<file path="src/rtl/meduram_pkg.sv">
// Shared definitions for the multi-port RAM agents.
// Holds the bank_select width rule that the read ports and the write-agent
// accounter must agree on, plus the read-port sizing constants.
package meduram_pkg;

  localparam int RDPORT_FIFO_DEPTH = 3;
  localparam int COLLISION_CNT_W   = 16;

  // The select carries a bank index followed by an optional collision flag in
  // the MSB. A single bank still takes one index bit so the port never
  // collapses to zero width.
  function automatic int select_width(input int nb_wragent, input int write_collision);
    return ((nb_wragent == 1) ? 1 : $clog2(nb_wragent)) + write_collision;
  endfunction

endpackage

</file>
<file path="src/rtl/read_port_fifo.sv">
// Response FIFO for read_port: 3 entries, in order, with a registered head.
// Ports:
//   aclk, aresetn : clock, asynchronous active-low reset
//   push, din     : write one entry at the end of the cycle
//   pop           : drop the head at the end of the cycle (ignored when empty)
//   count         : number of valid entries
//   head          : oldest entry, taken straight from a flop (zero after reset)
module read_port_fifo
  import meduram_pkg::*;
#(
  parameter int WIDTH = 33
) (
  input  logic                                   aclk,
  input  logic                                   aresetn,
  input  logic                                   push,
  input  logic                                   pop,
  input  logic [WIDTH-1:0]                       din,
  output logic [$clog2(RDPORT_FIFO_DEPTH+1)-1:0] count,
  output logic [WIDTH-1:0]                       head
);

  localparam int CNT_W = $clog2(RDPORT_FIFO_DEPTH + 1);

  logic [WIDTH-1:0] ent_q [RDPORT_FIFO_DEPTH];
  logic [WIDTH-1:0] ent_d [RDPORT_FIFO_DEPTH];
  logic [CNT_W-1:0] count_q, count_d;
  logic [CNT_W-1:0] wr_idx;
  logic             pop_ok, push_ok;

  // Shift-register organisation: entry 0 is always the head, so the head is
  // a plain flop and stays put while nothing is popped.
  always_comb begin
    ent_d   = ent_q;
    pop_ok  = pop && (count_q != '0);
    wr_idx  = count_q - CNT_W'(pop_ok);
    push_ok = push && (wr_idx < CNT_W'(RDPORT_FIFO_DEPTH));
    if (pop_ok) begin
      for (int i = 0; i < RDPORT_FIFO_DEPTH - 1; i++) begin
        ent_d[i] = ent_q[i+1];
      end
      ent_d[RDPORT_FIFO_DEPTH-1] = '0;
    end
    if (push_ok) begin
      ent_d[wr_idx] = din;
    end
    count_d = count_q + CNT_W'(push_ok) - CNT_W'(pop_ok);
  end

  always_ff @(posedge aclk or negedge aresetn) begin
    if (!aresetn) begin
      count_q <= '0;
      for (int i = 0; i < RDPORT_FIFO_DEPTH; i++) begin
        ent_q[i] <= '0;
      end
    end else begin
      count_q <= count_d;
      ent_q   <= ent_d;
    end
  end

  assign count = count_q;
  assign head  = ent_q[0];

endmodule

</file>
<file path="src/rtl/read_port.sv">
// Read-agent front end of the multi-port RAM.
// Accepts read requests (valid/ready), strobes rden/rdaddr to the accounter
// and banks, registers the accounter's bank_select alongside the one-cycle
// bank read, picks the bank that last wrote the row and returns
// {collision, data} through a 3-entry response FIFO.
// Ports:
//   aclk, aresetn                          : clock, asynchronous active-low reset
//   req_valid, req_ready, req_addr         : request handshake
//   rden, rdaddr                           : read strobe/address to accounter and banks
//   bank_select                            : accounter answer for rdaddr (same cycle)
//   bank_rddata                            : all banks' read data, one cycle after rden
//   rsp_valid, rsp_ready                   : response handshake
//   rsp_data, rsp_collision                : response payload (FIFO head)
//   collision_count                        : saturating count of colliding responses
// Build option: READ_PORT_COLLISION_CNT_EN builds the collision counter;
// without it collision_count is tied to zero.
module read_port
  import meduram_pkg::*;
#(
  parameter int ADDR_WIDTH      = 8,
  parameter int DATA_WIDTH      = 32,
  parameter int NB_WRAGENT      = 2,
  parameter int WRITE_COLLISION = 1,
  parameter int SELECT_WIDTH    = select_width(NB_WRAGENT, WRITE_COLLISION)
) (
  input  logic                         aclk,
  input  logic                         aresetn,
  input  logic                         req_valid,
  output logic                         req_ready,
  input  logic [ADDR_WIDTH-1:0]        req_addr,
  output logic                         rden,
  output logic [ADDR_WIDTH-1:0]        rdaddr,
  input  logic [SELECT_WIDTH-1:0]      bank_select,
  input  logic [NB_WRAGENT*DATA_WIDTH-1:0] bank_rddata,
  output logic                         rsp_valid,
  input  logic                         rsp_ready,
  output logic [DATA_WIDTH-1:0]        rsp_data,
  output logic                         rsp_collision,
  output logic [COLLISION_CNT_W-1:0]   collision_count
);

  localparam int IDX_W = SELECT_WIDTH - WRITE_COLLISION;
  localparam int CNT_W = $clog2(RDPORT_FIFO_DEPTH + 1);

  logic                    s1_valid_q, s1_valid_d;
  logic [SELECT_WIDTH-1:0] s1_sel_q, s1_sel_d;
  logic [IDX_W-1:0]        sel_idx;
  logic [DATA_WIDTH-1:0]   sel_data;
  logic                    sel_col;
  logic [CNT_W-1:0]        fifo_count;
  logic [DATA_WIDTH:0]     fifo_head;
  logic [CNT_W:0]          credit_used;
  logic                    rsp_pop;

  // Credits count the FIFO plus the stage-1 entry still on its way in, so a
  // stage-1 push can never land on a full FIFO. Only flops feed this term.
  assign credit_used = {1'b0, fifo_count} + {{CNT_W{1'b0}}, s1_valid_q};
  assign req_ready   = aresetn && (credit_used < (CNT_W+1)'(RDPORT_FIFO_DEPTH));
  assign rden        = req_valid && req_ready;
  assign rdaddr      = req_addr;

  always_comb begin
    s1_valid_d = rden;
    s1_sel_d   = bank_select;
  end

  always_ff @(posedge aclk or negedge aresetn) begin
    if (!aresetn) begin
      s1_valid_q <= 1'b0;
      s1_sel_q   <= '0;
    end else begin
      s1_valid_q <= s1_valid_d;
      s1_sel_q   <= s1_sel_d;
    end
  end

  // Indices that name no bank (non-power-of-two bank counts) return zeros.
  always_comb begin
    sel_idx  = s1_sel_q[IDX_W-1:0];
    sel_data = '0;
    for (int k = 0; k < NB_WRAGENT; k++) begin
      if (sel_idx == IDX_W'(k)) begin
        sel_data = bank_rddata[k*DATA_WIDTH +: DATA_WIDTH];
      end
    end
    sel_col = (WRITE_COLLISION == 1) ? s1_sel_q[SELECT_WIDTH-1] : 1'b0;
  end

  assign rsp_valid = (fifo_count != '0);
  assign rsp_pop   = rsp_valid && rsp_ready;

  read_port_fifo #(
    .WIDTH (DATA_WIDTH + 1)
  ) u_fifo (
    .aclk    (aclk),
    .aresetn (aresetn),
    .push    (s1_valid_q),
    .pop     (rsp_pop),
    .din     ({sel_col, sel_data}),
    .count   (fifo_count),
    .head    (fifo_head)
  );

  assign rsp_data      = fifo_head[DATA_WIDTH-1:0];
  assign rsp_collision = fifo_head[DATA_WIDTH];

`ifdef READ_PORT_COLLISION_CNT_EN
  logic [COLLISION_CNT_W-1:0] coll_cnt_q, coll_cnt_d;

  always_comb begin
    coll_cnt_d = coll_cnt_q;
    if (rsp_pop && rsp_collision && (coll_cnt_q != '1)) begin
      coll_cnt_d = coll_cnt_q + 1'b1;
    end
  end

  always_ff @(posedge aclk or negedge aresetn) begin
    if (!aresetn) begin
      coll_cnt_q <= '0;
    end else begin
      coll_cnt_q <= coll_cnt_d;
    end
  end

  assign collision_count = coll_cnt_q;
`else
  assign collision_count = '0;
`endif

endmodule

</file>
<file path="config.mk">
export PLATFORM = ihp-sg13g2
export DESIGN_NAME = read_port
export DESIGN_NICKNAME = d
export VERILOG_FILES = /design/src/rtl/meduram_pkg.sv /design/src/rtl/read_port_fifo.sv /design/src/rtl/read_port.sv
export SDC_FILE = /design/constraint.sdc
export NUM_CORES = 1
export LEC_CHECK = 0
export BUFFER_PORTS_ARGS = -buffer_cell sg13g2_buf_1
export CORE_MARGIN = 24
export CORE_UTILIZATION = 32
export CTS_CLUSTER_SIZE = 4
export DETAILED_ROUTE_END_ITERATION = 7
export PLACE_DENSITY = 0.52
export SLEW_MARGIN = 20
export SYNTH_ARGS = -nofsm -noshare
export SYNTH_HDL_FRONTEND = slang
export SYNTH_SLANG_ARGS = --single-unit
</file>
<file path="constraint.sdc">
create_clock -name aclk -period 1.4 [get_ports aclk]
set_input_delay 0.14 -clock aclk [delete_from_list [all_inputs] [get_ports aclk]]
set_output_delay 0.14 -clock aclk [all_outputs]
set_load 0.05 [all_outputs]
</file>
[Word level (Yosys, flattened, before mapping)]
Cells that the tools add are included.
Operators by class
  add/subtract/negate cells: 4
  $lt $le $gt $ge: 4
  multiplexer cells: 6
  bitwise gates (word level): 1
  reductions and logical operators: 7
Operators by type and width (count)
  $mux W99: 2
  $bwmux W99: 1
  $demux W33 S2: 1
  $mux W33: 1
  $mux W32: 1
  $logic_and A1 B1 Y1: 6
  $sub A2 B1 Y2: 2
  $add A2 B1 Y3: 1
  $ge A3 B3 Y1 const B: 1
  $lt A3 B1 Y1 const B: 1
  $lt A3 B2 Y1 const B: 1
  $not A2 Y3: 1
  $add A2 B1 Y2: 1
  $lt A2 B2 Y1 const B: 1
  $reduce_bool A2 Y1: 1
Word-level totals
  register bits: 104
  input port bits: 78
  output and inout bits: 60
  word-level logic and storage cells: 28

[Longest topological paths before layout]
Gate-level depths: netlist of the first run.
  depth in word-level cells: 11
  mapped depth: 8
  gate-level depth less buffers: 4

[By module]
From an unflattened synthesis of the first run, not the netlist that was laid out.
Second synthesis, totals
  cells, all modules: 559
  area, all modules: 10686.8 µm²
By module, submodules not included
  read_port_fifo: times used 1, cells each 489, area an instance 9538.3 µm², seq. area each 4947.9 µm²
  read_port: times used 1, cells each 70, area an instance 1148.5 µm², seq. area each 147.0 µm²

[Worst setup path before layout of the first run]
Ideal clock, no wire load.
  kind: register to register
  from: register u_fifo.count_q[0] (netlist: u_fifo.count[0])
  to: register s1_valid_q
  library setup time: 180 ps
  arrival time: 909 ps
  required time: 1220 ps
  setup slack: 311 ps
  cell stages (with the launch flop): 5
  path buffers: 1
  clock period less this slack: 1089 ps
  cell sequence: dfrbpq_1 > buf_16 > o21ai_1 > and2_1 > and2_1
On the way
  cells in the longest elaborated chain, start to end: 4
RTL lines
  start, declared: RTL line read_port_fifo.sv:26  | logic [CNT_W-1:0] count_q, count_d;
  start signal, assigned: RTL line read_port_fifo.sv:56  | count_q <= count_d;
  $add A2 B1 Y3: RTL line read_port.sv:57  | assign credit_used = {1'b0, fifo_count} + {{CNT_W{1'b0}}, s1_valid_q};
  $lt A3 B2 Y1: RTL line read_port.sv:58  | assign req_ready = aresetn && (credit_used < (CNT_W+1)'(RDPORT_FIFO_DEPTH));
  $logic_and A1 B1 Y1: RTL line read_port.sv:58
  via req_ready: RTL line read_port.sv:29  | output logic req_ready,
  $logic_and A1 B1 Y1: RTL line read_port.sv:59  | assign rden = req_valid && req_ready;
  via rden: RTL line read_port.sv:31  | output logic rden,
  end signal, assigned: RTL line read_port.sv:72  | s1_valid_q <= s1_valid_d;
  end, declared: RTL line read_port.sv:45  | logic s1_valid_q, s1_valid_d;
The timed path passes the listed nets, and every way through them passes these cells.

[Final worst setup path of the first run]
  from: register u_fifo.count_q[0] (netlist: u_fifo.count[0])
  to: output rden
On the way
  cells in the longest elaborated chain, start to end: 4
RTL lines (RTL line)
  $add A2 B1 Y3: read_port.sv:57
  $lt A3 B2 Y1: read_port.sv:58
  $logic_and A1 B1 Y1: read_port.sv:58
  $logic_and A1 B1 Y1: read_port.sv:59
  end, declared: read_port.sv:31
Every way passes these cells.

==> results.md, run 1 <==
| Result | This run | Unit |
| --- | --- | --- |
| Run status | finished, violations left | - |
| Violations in the final reports | fanout limit | - |
| Max Slew Vio Count | 0 | - |
| Post-Layout Cell Count | 649 | - |
| Clock tree from TritonCTS | done | - |
| Number of max-fanout violations in the final report | 1 | - |
| Core area | 31050 | um^2 |
| Hold Violations, Final | 0 | - |
| Wire length of the first global-routing pass | 29.26 | mm |
| Share of the synthesized area in the top cell type | 49.87 | % |
| Cell area after technology mapping | 10220 | um^2 |
| Root Driver | buf_8 | - |
| Achievable Freq | 789.9 | MHz |
| DP HPWL | 15.50 | mm |
| Well-Tap Cells | 0 | - |
| CTS Buffer Depth | 2 | - |
| Number of distinct library cells after synthesis | 24 | - |
| Share of layout cells above drive strength 1 | 6.934 | % |
| Worst slew margin relative to its limit | 89.70 | % |
| Overall track demand over capacity in global routing | 5.075 | % |
| Floorplan die width | 226.7 | um |
| Die Y | 226.7 | um |
| Router iterations before antenna repair | 4 | - |
| Layout area overhead | 11.54 | % |
| Setup TNS Final | 0 | ns |
| Final Util | 36.71 | % |
| Clock-pin slew reported for the worst setup and hold paths after clock tree synthesis | 0.03 | ns |
| Number of top-level pins | 138 | - |
| Path category of the worst min-delay check | in2reg | - |
| Crit Path Class | reg2out | - |
| Core Rows | 46 | - |
| Weighted congestion reported at the end of routability-driven placement | 0.5486 | - |
| Total number of yosys warnings | 1 | - |
| Clock tree skew after final layout | 0.004406 | ns |
| Cell total after placement | 622 | - |
| Die ar. | 51390 | um^2 |
| Slew at the pin with the worst max-slew slack | 0.2584 | ns |
| Most frequent cells after synthesis | mux2_1 (128), dfrbpq_1 (104), o21ai_1 (70) | - |
| Antenna violations before repair | 0 | - |
| Number of nets at the end of the flow | 721 | - |
| Most repeated cell in the gate-level netlist after synthesis | mux2_1 | - |
| Post-Synthesis Mean Instance Area | 19.80 | um^2 |
| Overflow after GRT | 0 | - |
| Leakage power summed over all cells | 1295 | nW |
| Critical path capture point type | output port | - |
| Arrival time of the worst setup path | 1.13 | ns |
| Routed wire length | 19.31 | mm |
| Worst path required time | 1.26 | ns |
| Footprint of the flip-flops and latches | 5095 | um^2 |
| TritonCTS Buffers | 17 | - |
| Diode count | 0 | - |
| Number of design-rule violations left by the first detailed-router iteration | 83 | - |
| Initial core utilization | 32.91 | % |
| CTS H-tree lvls | 4 | - |
| Yosys reg bits | 104 | - |
| Final setup vio count | 0 | - |
| Area leader, netlist | dfrbpq_1 | - |
| Max-capacitance violation count | 0 | - |
| Kind of start point of the critical path | register | - |
| Total via count in the routed design | 3687 | - |
| Buffers on Ports | 105 | - |
| Routed length on Metal4 | 39 | um |
| Peak supply drop | 0.008116 | V |
| Post-route ant nets | 0 | - |
| Average wire per standard cell | 29.75 | um |
| Number of clock sinks | 104 | - |
| WL Metal2 | 10.45 | mm |
| Area of the multi-input gates | 3725 | um^2 |
| Via count of the first global-routing pass | 4163 | - |
| Portion of the clock cycle consumed by the worst path in the final layout | 90.43 | % |
| Largest net degree at the start of global routing | 17 | - |
| Peak fanout along the critical path | 7 | - |
| Crit path time final | 1.266 | ns |
| Top cells by area in the synthesized netlist | dfrbpq_1 (50%), mux2_1 (23%), o21ai_1 (6.2%), buf_8 (4.4%), buf_1 (4.1%) | - |
| Sequential area share after synthesis | 49.87 | % |
| Number of filler instances in the final layout | 1950 | - |
| Via-per-instance ratio | 5.681 | - |
| Routed wl Metal3 | 8.814 | mm |
| Power density over the cells | 948.2 | nW/um^2 |
| RSZ-0062 raised after global routing | false | - |
| Setup fix buffers added after clock tree synthesis | 0 | - |
| Worst-skew pair later-pin latency | 0.30 | ns |
| Synthesized netlist cell count | 516 | - |
| DRC violations left | 0 | - |
| Most used DFF post-synth | dfrbpq_1 | - |
-- worst max-delay path, cell delays in order (launching register included) --
cell      delay [ns]
dfrbpq_1        0.19
buf_2           0.12
o21ai_1         0.13
and2_1          0.15
and2_1          0.13
buf_8           0.10
-- layout make-up --
class                      count  share of cell area [%]
inverter                      33                   1.576
clock buffer                  17                   6.575
timing repair buffer         187                   13.06
clock inverter                 8                  0.3821
multi-input combinational    284                   32.69
tie                           16                   1.019
sequential                   104                   44.71
-- kinds of logic after synthesis --
logic type,count (synthesis),synth area share (%)
multiplexers,131,23.32
buffers and inverters,127,13.60
flip-flops,104,49.87
AND/OR/NAND/NOR,79,6.517
AO/OA/AOI/OAI,73,6.482
XOR/XNOR,1,0.1421
other,1,0.07104
-- routing by layer --
metal	vias to the layer above	part of all wire (%)	track usage, %
Metal1	2029	-	-
Metal5	-	0	0
Metal4	0	0.20	0.008517
Metal3	10	46	8.510
Metal2	1648	54	12.15
-- repair_timing --
action | CTS | global route
resized for setup | 0 | 1
hold buffers | 2 | 0
hold endpoints to repair | 2 | 0
setup endpoints to repair | 0 | 1
-- final timing paths --
| kind | slack, ns | from | cells past startpoint | end |
|---|---|---|---|---|
| min in group asynchronous | 0.24 | aresetn | 2 | u_fifo.ent_q[1] |
| worst min-delay path | 0.03 | req_valid | 2 | s1_valid_q |
| worst min register to register | 0.29 | u_fifo.ent_q[29] | 2 | u_fifo.ent_q[29] |
| worst max register to register | 0.16 | u_fifo.count[1] | 6 | u_fifo.ent_q[52] |
| worst max-delay path | 0.13 | u_fifo.count[0] | 5 | rden |
| max in group asynchronous | 0.73 | aresetn | 3 | u_fifo.head[26] |
-- metrics by stage --
step | setup slack (ns) | hold WS, ns | area (um^2) | power [W]
floorplan | 0.3108 | 0.1722 | 10330 | 0.007986
global placement | 0.1839 | 0.2248 | 10570 | 0.008188
detailed placement | 0.1284 | 0.2265 | 10570 | 0.008250
CTS | 0.04837 | 0.009226 | 11390 | 0.01092
global route | 0.02835 | 0.009398 | 11400 | 0.01127
finish | 0.1340 | 0.02504 | 11400 | 0.01081
-- cells in the final DEF, fill, tap and decap left out, drive strengths merged --
cell type      n
a21oi          3
and2           3
buf          202
dfrbpq       104
dlygate4sd3    2
inv           41
mux2         131
nand2         34
nand2b         2
nand3         33
nand4          1
nor2           3
nor2b          2
o21ai         70
or2            1
tielo         16
xnor2          1
-- registers in the layout, indices dropped and copies added, names as in the netlist --
| register | flops |
|---|---|
| s1_valid_q | 1 |
| u_fifo.count | 2 |
| u_fifo.head | 33 |
| u_fifo.ent_q | 66 |
| s1_sel_q | 2 |
-- power by group --
part           switching, W  internal, W  total, W
sequential         0.000299      0.00527   0.00557
combinational       0.00140      0.00121   0.00261
clock              0.000893      0.00173   0.00262
Note: power is estimated with default switching activity, not from simulation.
==> run 2: changes to the inputs <==
--- a/config.mk
+++ b/config.mk
@@ -10,6 +10,7 @@
 export CORE_UTILIZATION = 32
 export CTS_CLUSTER_SIZE = 4
 export DETAILED_ROUTE_END_ITERATION = 7
+export MAX_ROUTING_LAYER = Metal4
 export PLACE_DENSITY = 0.52
 export SLEW_MARGIN = 20
 export SYNTH_ARGS = -nofsm -noshare
==> results.md, run 2 (synthesis gave the netlist of run 1 again) <==
| Result | This run | Unit |
| --- | --- | --- |
| Number of max-fanout violations in the final report | 1 | - |
| Via count of the first global-routing pass | 4190 | - |
| Max Slew Vio Count | 0 | - |
| Core Rows | 46 | - |
| Core area | 31050 | um^2 |
| Cell repeated most along the worst path | and2_1 | - |
| Area of the multi-input gates | 3725 | um^2 |
| Average wire per standard cell | 29.71 | um |
| Setup fix buffers added after clock tree synthesis | 0 | - |
| Largest net degree at the start of global routing | 17 | - |
| Clock-pin slew reported for the worst setup and hold paths after clock tree synthesis | 0.03 | ns |
| Most used cells in the layout excluding fill and tap cells | buf_1 (164), mux2_1 (128), dfrbpq_1 (104) | - |
| DRC violations left | 0 | - |
| Total via count in the routed design | 3704 | - |
| Clock tree skew after final layout | 0.01570 | ns |
| Number of buffer and inverter instances along the worst setup path | 2 | - |
| Cell breakdown of the critical path | buf_2 > o21ai_1 > and2_1 > and2_1 > buf_8 | - |
| CTS Buffer Depth | 2 | - |
| Register with the most flip-flops | u_fifo.ent_q | - |
| Number of clock sinks | 104 | - |
| Achievable Freq | 790.9 | MHz |
| Portion of the clock cycle consumed by the worst path in the final layout | 90.31 | % |
| Footprint of the flip-flops and latches | 5095 | um^2 |
| Peak fanout along the critical path | 7 | - |
| Die Y | 226.7 | um |
| CTS H-tree lvls | 4 | - |
| Router iterations before antenna repair | 4 | - |
| Hold Violations, Final | 0 | - |
| Die ar. | 51390 | um^2 |
| Max-capacitance violation count | 0 | - |
| Floorplan die width | 226.7 | um |
| Kind of start point of the critical path | register | - |
| Weighted congestion reported at the end of routability-driven placement | 0.6858 | - |
| Largest delay share family, worst path | simple AND/OR/NAND/NOR gates | - |
| Post-route ant nets | 0 | - |
| Crit Path Class | reg2out | - |
| Most common library cell in the layout ignoring fill and taps | buf_1 | - |
| Arrival time of the worst setup path | 1.12 | ns |
| Violations in the final reports | fanout limit | - |
| Overflow after GRT | 0 | - |
| Number of nets at the end of the flow | 721 | - |
| Leakage power summed over all cells | 1295 | nW |
| Wire length of the first global-routing pass | 29.27 | mm |
| Crit Reg-Reg Startpoint | u_fifo.count[1] | - |
| Number of design-rule violations left by the first detailed-router iteration | 92 | - |
| Clock tree from TritonCTS | done | - |
| Root Driver | buf_8 | - |
| Crit path time final | 1.264 | ns |
| DP HPWL | 15.50 | mm |
| Startpoint of the tightest hold check path | req_valid | - |
| Flip-flop count of the largest register, all copies and words added | 66 | - |
| Peak supply drop | 0.008101 | V |
| Well-Tap Cells | 0 | - |
| Layout area overhead | 11.54 | % |
| Critical Path Start | u_fifo.count[0] | - |
| Initial core utilization | 32.91 | % |
| Slew at the pin with the worst max-slew slack | 0.2607 | ns |
| Via-per-instance ratio | 5.707 | - |
| RSZ-0062 raised after global routing | false | - |
| Worst-skew pair later-pin latency | 0.31 | ns |
| Number of top-level pins | 138 | - |
| Routed wire length | 19.28 | mm |
| Setup TNS Final | 0 | ns |
| Antenna violations before repair | 0 | - |
| Overall track demand over capacity in global routing | 7.015 | % |
| Worst slew margin relative to its limit | 89.60 | % |
| Buffers on Ports | 105 | - |
| Run status | finished, violations left | - |
| Final setup vio count | 0 | - |
| Final Util | 36.71 | % |
| Path category of the worst min-delay check | in2reg | - |
| Power density over the cells | 947.8 | nW/um^2 |
| Share of layout cells above drive strength 1 | 6.934 | % |
| Diode count | 0 | - |
| Max incr delay on CP | 0.19 | ns |
| TritonCTS Buffers | 17 | - |
| Critical-path top delay cell | dfrbpq_1 | - |
| Worst path required time | 1.26 | ns |
| Number of filler instances in the final layout | 1950 | - |
| Critical path capture point type | output port | - |
## run 2: cell counts in the layout (fill, tap and decap cells not counted)
Identical to the previous run, type by type.
## run 2: layout make-up
class                   count  share of cell area, %
flip-flops and latches    104                  44.71
multi-input cells         284                  32.69
repair buffers            187                  13.06
clock buffers              17                  6.575
inverters                  33                  1.576
tie cells                  16                  1.019
clock inverters             8                 0.3821
## run 2: path summary, 6_finish.rpt
| path | to | slack, ns | cells past startpoint |
|---|---|---|---|
| hold / removal | s1_valid_q | 0.03 | 2 |
| hold reg to reg | u_fifo.ent_q[29] | 0.29 | 2 |
| setup reg to reg | u_fifo.ent_q[52] | 0.17 | 6 |
| max in group asynchronous | u_fifo.head[30] | 0.74 | 3 |
| min in group asynchronous | u_fifo.head[3] | 0.23 | 2 |
| setup / recovery | rden | 0.14 | 5 |
## run 2: routing by layer
layer   routed length (um)  global-route usage (%)  vias up
Metal1                   -                       -     2028
Metal2               10420                   12.03     1666
Metal3                8811                   8.570       10
Metal4                  55                0.008517        0
Metal5                   0                       -        -
## run 2: power breakdown
group          switching (W)  internal, W
logic                0.00140      0.00122
registers           0.000300      0.00527
clock network       0.000888      0.00173
## run 2: timing repair
| item | in CTS | in global routing |
|---|---|---|
| endpoints found under the setup margin | 0 | 1 |
| hold buffers | 2 | 0 |
| endpoints found under the hold margin | 2 | 0 |
| resized for setup | 0 | 1 |
## run 2: worst register-to-register path, delay by kind of cell (launching register included)
family / cells / stage delay, ns
AOI/OAI and AO/OA: 1 / 0.15
buffers and inverters: 3 / 0.44
DFF: 1 / 0.23
muxes: 2 / 0.30
## run 2: through the flow
| step | cells | hold slack (ns) | area (um^2) | setup WS (ns) | power [W] |
|---|---|---|---|---|---|
| final | 649 | 0.02570 | 11400 | 0.1357 | 0.01080 |
| after CTS | 649 | 0.009226 | 11390 | 0.04837 | 0.01092 |
| after global routing | 649 | 0.01745 | 11400 | 0.03636 | 0.01128 |
| after floorplan | 531 | 0.1722 | 10330 | 0.3108 | 0.007986 |
| after global placement | 622 | 0.2248 | 10570 | 0.1839 | 0.008188 |
| after detailed placement | 622 | 0.2265 | 10570 | 0.1284 | 0.008250 |
==> run 3: changes to the inputs <==
--- a/config.mk
+++ b/config.mk
@@ -12,6 +12,7 @@
 export DETAILED_ROUTE_END_ITERATION = 7
 export MAX_ROUTING_LAYER = Metal4
 export PLACE_DENSITY = 0.52
+export RECOVER_POWER = 50
 export SLEW_MARGIN = 20
 export SYNTH_ARGS = -nofsm -noshare
 export SYNTH_HDL_FRONTEND = slang
==> results.md, run 3 (synthesis gave the netlist of run 1 again) <==
| Result | This run | Unit |
| --- | --- | --- |
| Run status | finished, violations left | - |
| Violations in the final reports | fanout limit | - |
| Die Y | 226.7 | um |
| Slew at the pin with the worst max-slew slack | 0.2607 | ns |
| Achievable Freq | 793.2 | MHz |
| Initial core utilization | 32.91 | % |
| Crit path time final | 1.261 | ns |
| Root Driver | buf_8 | - |
| CTS H-tree lvls | 4 | - |
| Buffers on Ports | 105 | - |
| Setup TNS Final | 0 | ns |
| Register with the most flip-flops | u_fifo.ent_q | - |
| Max Slew Vio Count | 0 | - |
| Path category of the worst min-delay check | in2reg | - |
| WL Metal2 | 10.42 | mm |
| Average wire per standard cell | 29.71 | um |
| Reg-to-Reg End | u_fifo.ent_q[52] | - |
| Max incr delay on CP | 0.19 | ns |
| Placed inst area | 10570 | um^2 |
| Clock tree skew after final layout | 0.01570 | ns |
| R2R cell count | 6 | - |
| Leakage power summed over all cells | 1296 | nW |
| Worst hold path endpoint | s1_valid_q | - |
| Antenna violations before repair | 0 | - |
| Crit Path Class | reg2out | - |
| Diode count | 0 | - |
| Number of max-fanout violations in the final report | 1 | - |
| Core Rows | 46 | - |
| Overflow after GRT | 0 | - |
| Worst hold slack across all endpoints | 0.02591 | ns |
| Final critical-path setup slack | 0.1394 | ns |
| DP HPWL | 15.50 | mm |
| Worst-skew pair later-pin latency | 0.31 | ns |
| Worst path required time | 1.26 | ns |
| Share of layout cells above drive strength 1 | 6.626 | % |
| Total via count in the routed design | 3699 | - |
| DRC violations left | 0 | - |
| Critical path capture point type | output port | - |
| Wire length of the first global-routing pass | 29.27 | mm |
| Final setup vio count | 0 | - |
| Number of nets at the end of the flow | 721 | - |
| Post-route ant nets | 0 | - |
| Number of filler instances in the final layout | 1950 | - |
| RSZ-0062 raised after global routing | false | - |
| Floorplan die width | 226.7 | um |
| Die ar. | 51390 | um^2 |
| Routed wl Metal3 | 8.810 | mm |
| Via count of the first global-routing pass | 4190 | - |
| Crit Reg-Reg Startpoint | u_fifo.count[1] | - |
| Startpoint of the tightest hold check path | req_valid | - |
| Flip-flop count of the largest register, all copies and words added | 66 | - |
| Routed wire length | 19.28 | mm |
| Arrival time of the worst setup path | 1.12 | ns |
| Overall track demand over capacity in global routing | 7.015 | % |
| Portion of the clock cycle consumed by the worst path in the final layout | 90.05 | % |
| Routed length on Metal4 | 55 | um |
| Kind of start point of the critical path | register | - |
| Peak fanout along the critical path | 7 | - |
| Depth of the worst hold-timing path | 2 | - |
| Critical-path top delay cell | dfrbpq_1 | - |
| Layout area overhead | 11.45 | % |
| Cell area after layout | 11390 | um^2 |
| Cell breakdown of the critical path | buf_2 > o21ai_1 > and2_1 > and2_1 > buf_8 | - |
| Clock tree from TritonCTS | done | - |
| Worst slack, placed | 0.1284 | ns |
| Hold Violations, Final | 0 | - |
| Most common library cell in the layout ignoring fill and taps | buf_1 | - |
| Power density over the cells | 948.4 | nW/um^2 |
| TritonCTS Buffers | 17 | - |
| CTS Buffer Depth | 2 | - |
| Router iterations before antenna repair | 4 | - |
| Worst slew margin relative to its limit | 89.60 | % |
| Peak supply drop | 0.008104 | V |
| Cell repeated most along the worst path | and2_1 | - |
| Register-to-Register Setup Slack | 0.17 | ns |
| Weighted congestion reported at the end of routability-driven placement | 0.6858 | - |
| Well-Tap Cells | 0 | - |
| Number of design-rule violations left by the first detailed-router iteration | 88 | - |
| Clock-pin slew reported for the worst setup and hold paths after clock tree synthesis | 0.03 | ns |
| Core area | 31050 | um^2 |
| Max-capacitance violation count | 0 | - |
| Most used cells in the layout excluding fill and tap cells | buf_1 (166), mux2_1 (128), dfrbpq_1 (104) | - |
| Via-per-instance ratio | 5.700 | - |
| Number of clock sinks | 104 | - |
| Largest net degree at the start of global routing | 17 | - |
| Number of top-level pins | 138 | - |
==> run 3: cell types whose count changed in the layout (fill, tap and decap cells not counted) <==
| cell | before | now |
|---|---|---|
| buf_2 | 14 | 13 |
| buf_4 | 3 | 2 |
| buf_1 | 164 | 166 |
==> run 3: stage by stage <==
step           cells  total power [W]  utilization (%)
2_1_floorplan    531         0.007986                -
5_1_grt          649          0.01127            36.68
6_report         649          0.01080            36.68
3_5_place_dp     622         0.008250            34.04
4_1_cts          649          0.01092            36.70
3_3_place_gp     622         0.008188            34.04
==> run 3: critical path, delay by kind of cell, from the launching register on <==
kind,cells,cell delay (ns)
DFF,1,0.19
buffers and inverters,2,0.22
AOI/OAI and AO/OA,1,0.13
and+or+nand+nor,2,0.28
==> run 3: final cells by class <==
type                       count  area (um^2)  share of cell area, %
tie                           16        116.1                  1.020
clock buffer                  17        749.3                  6.581
multi-input combinational    284         3725                  32.71
inverter                      33        179.6                  1.577
clock inverter                 8        43.55                 0.3824
timing repair buffer         187         1479                  12.99
sequential                   104         5095                  44.74
==> run 3: timing repair <==
| action | CTS | global route |
|---|---|---|
| gates resized for setup | 0 | 1 |
| setup endpoints to repair | 0 | 1 |
| setup buffers | 0 | 0 |
| endpoints found under the hold margin | 2 | 0 |
| hold buffers | 2 | 0 |
==> run 3: worst max path at each step <==
stage               slack (ns)  cells after the start       startpoint               end
floorplan                 0.31                      4  u_fifo.count[0]        s1_valid_q
CTS                       0.05                      5  u_fifo.count[0]              rden
global route              0.04                      5  u_fifo.count[0]              rden
finish                    0.14                      5  u_fifo.count[0]              rden
global placement          0.18                      7        rsp_ready  u_fifo.ent_q[53]
detailed placement        0.13                      6  u_fifo.count[0]  u_fifo.ent_q[25]
==> run 3: layer usage <==
layer   vias to the layer above  global-route usage (%)  part of all wire (%)
Metal4                        0                0.008517                  0.29
Metal2                     1662                   12.03                    54
Metal3                       10                   8.570                    46
Metal5                        -                       -                     0
Metal1                     2027                       -                     -
==> run 3: power by group <==
part | switching, W | internal, W
combinational | 0.00140 | 0.00121
sequential | 0.000300 | 0.00527
clock | 0.000888 | 0.00173
total | 0.00259 | 0.00821
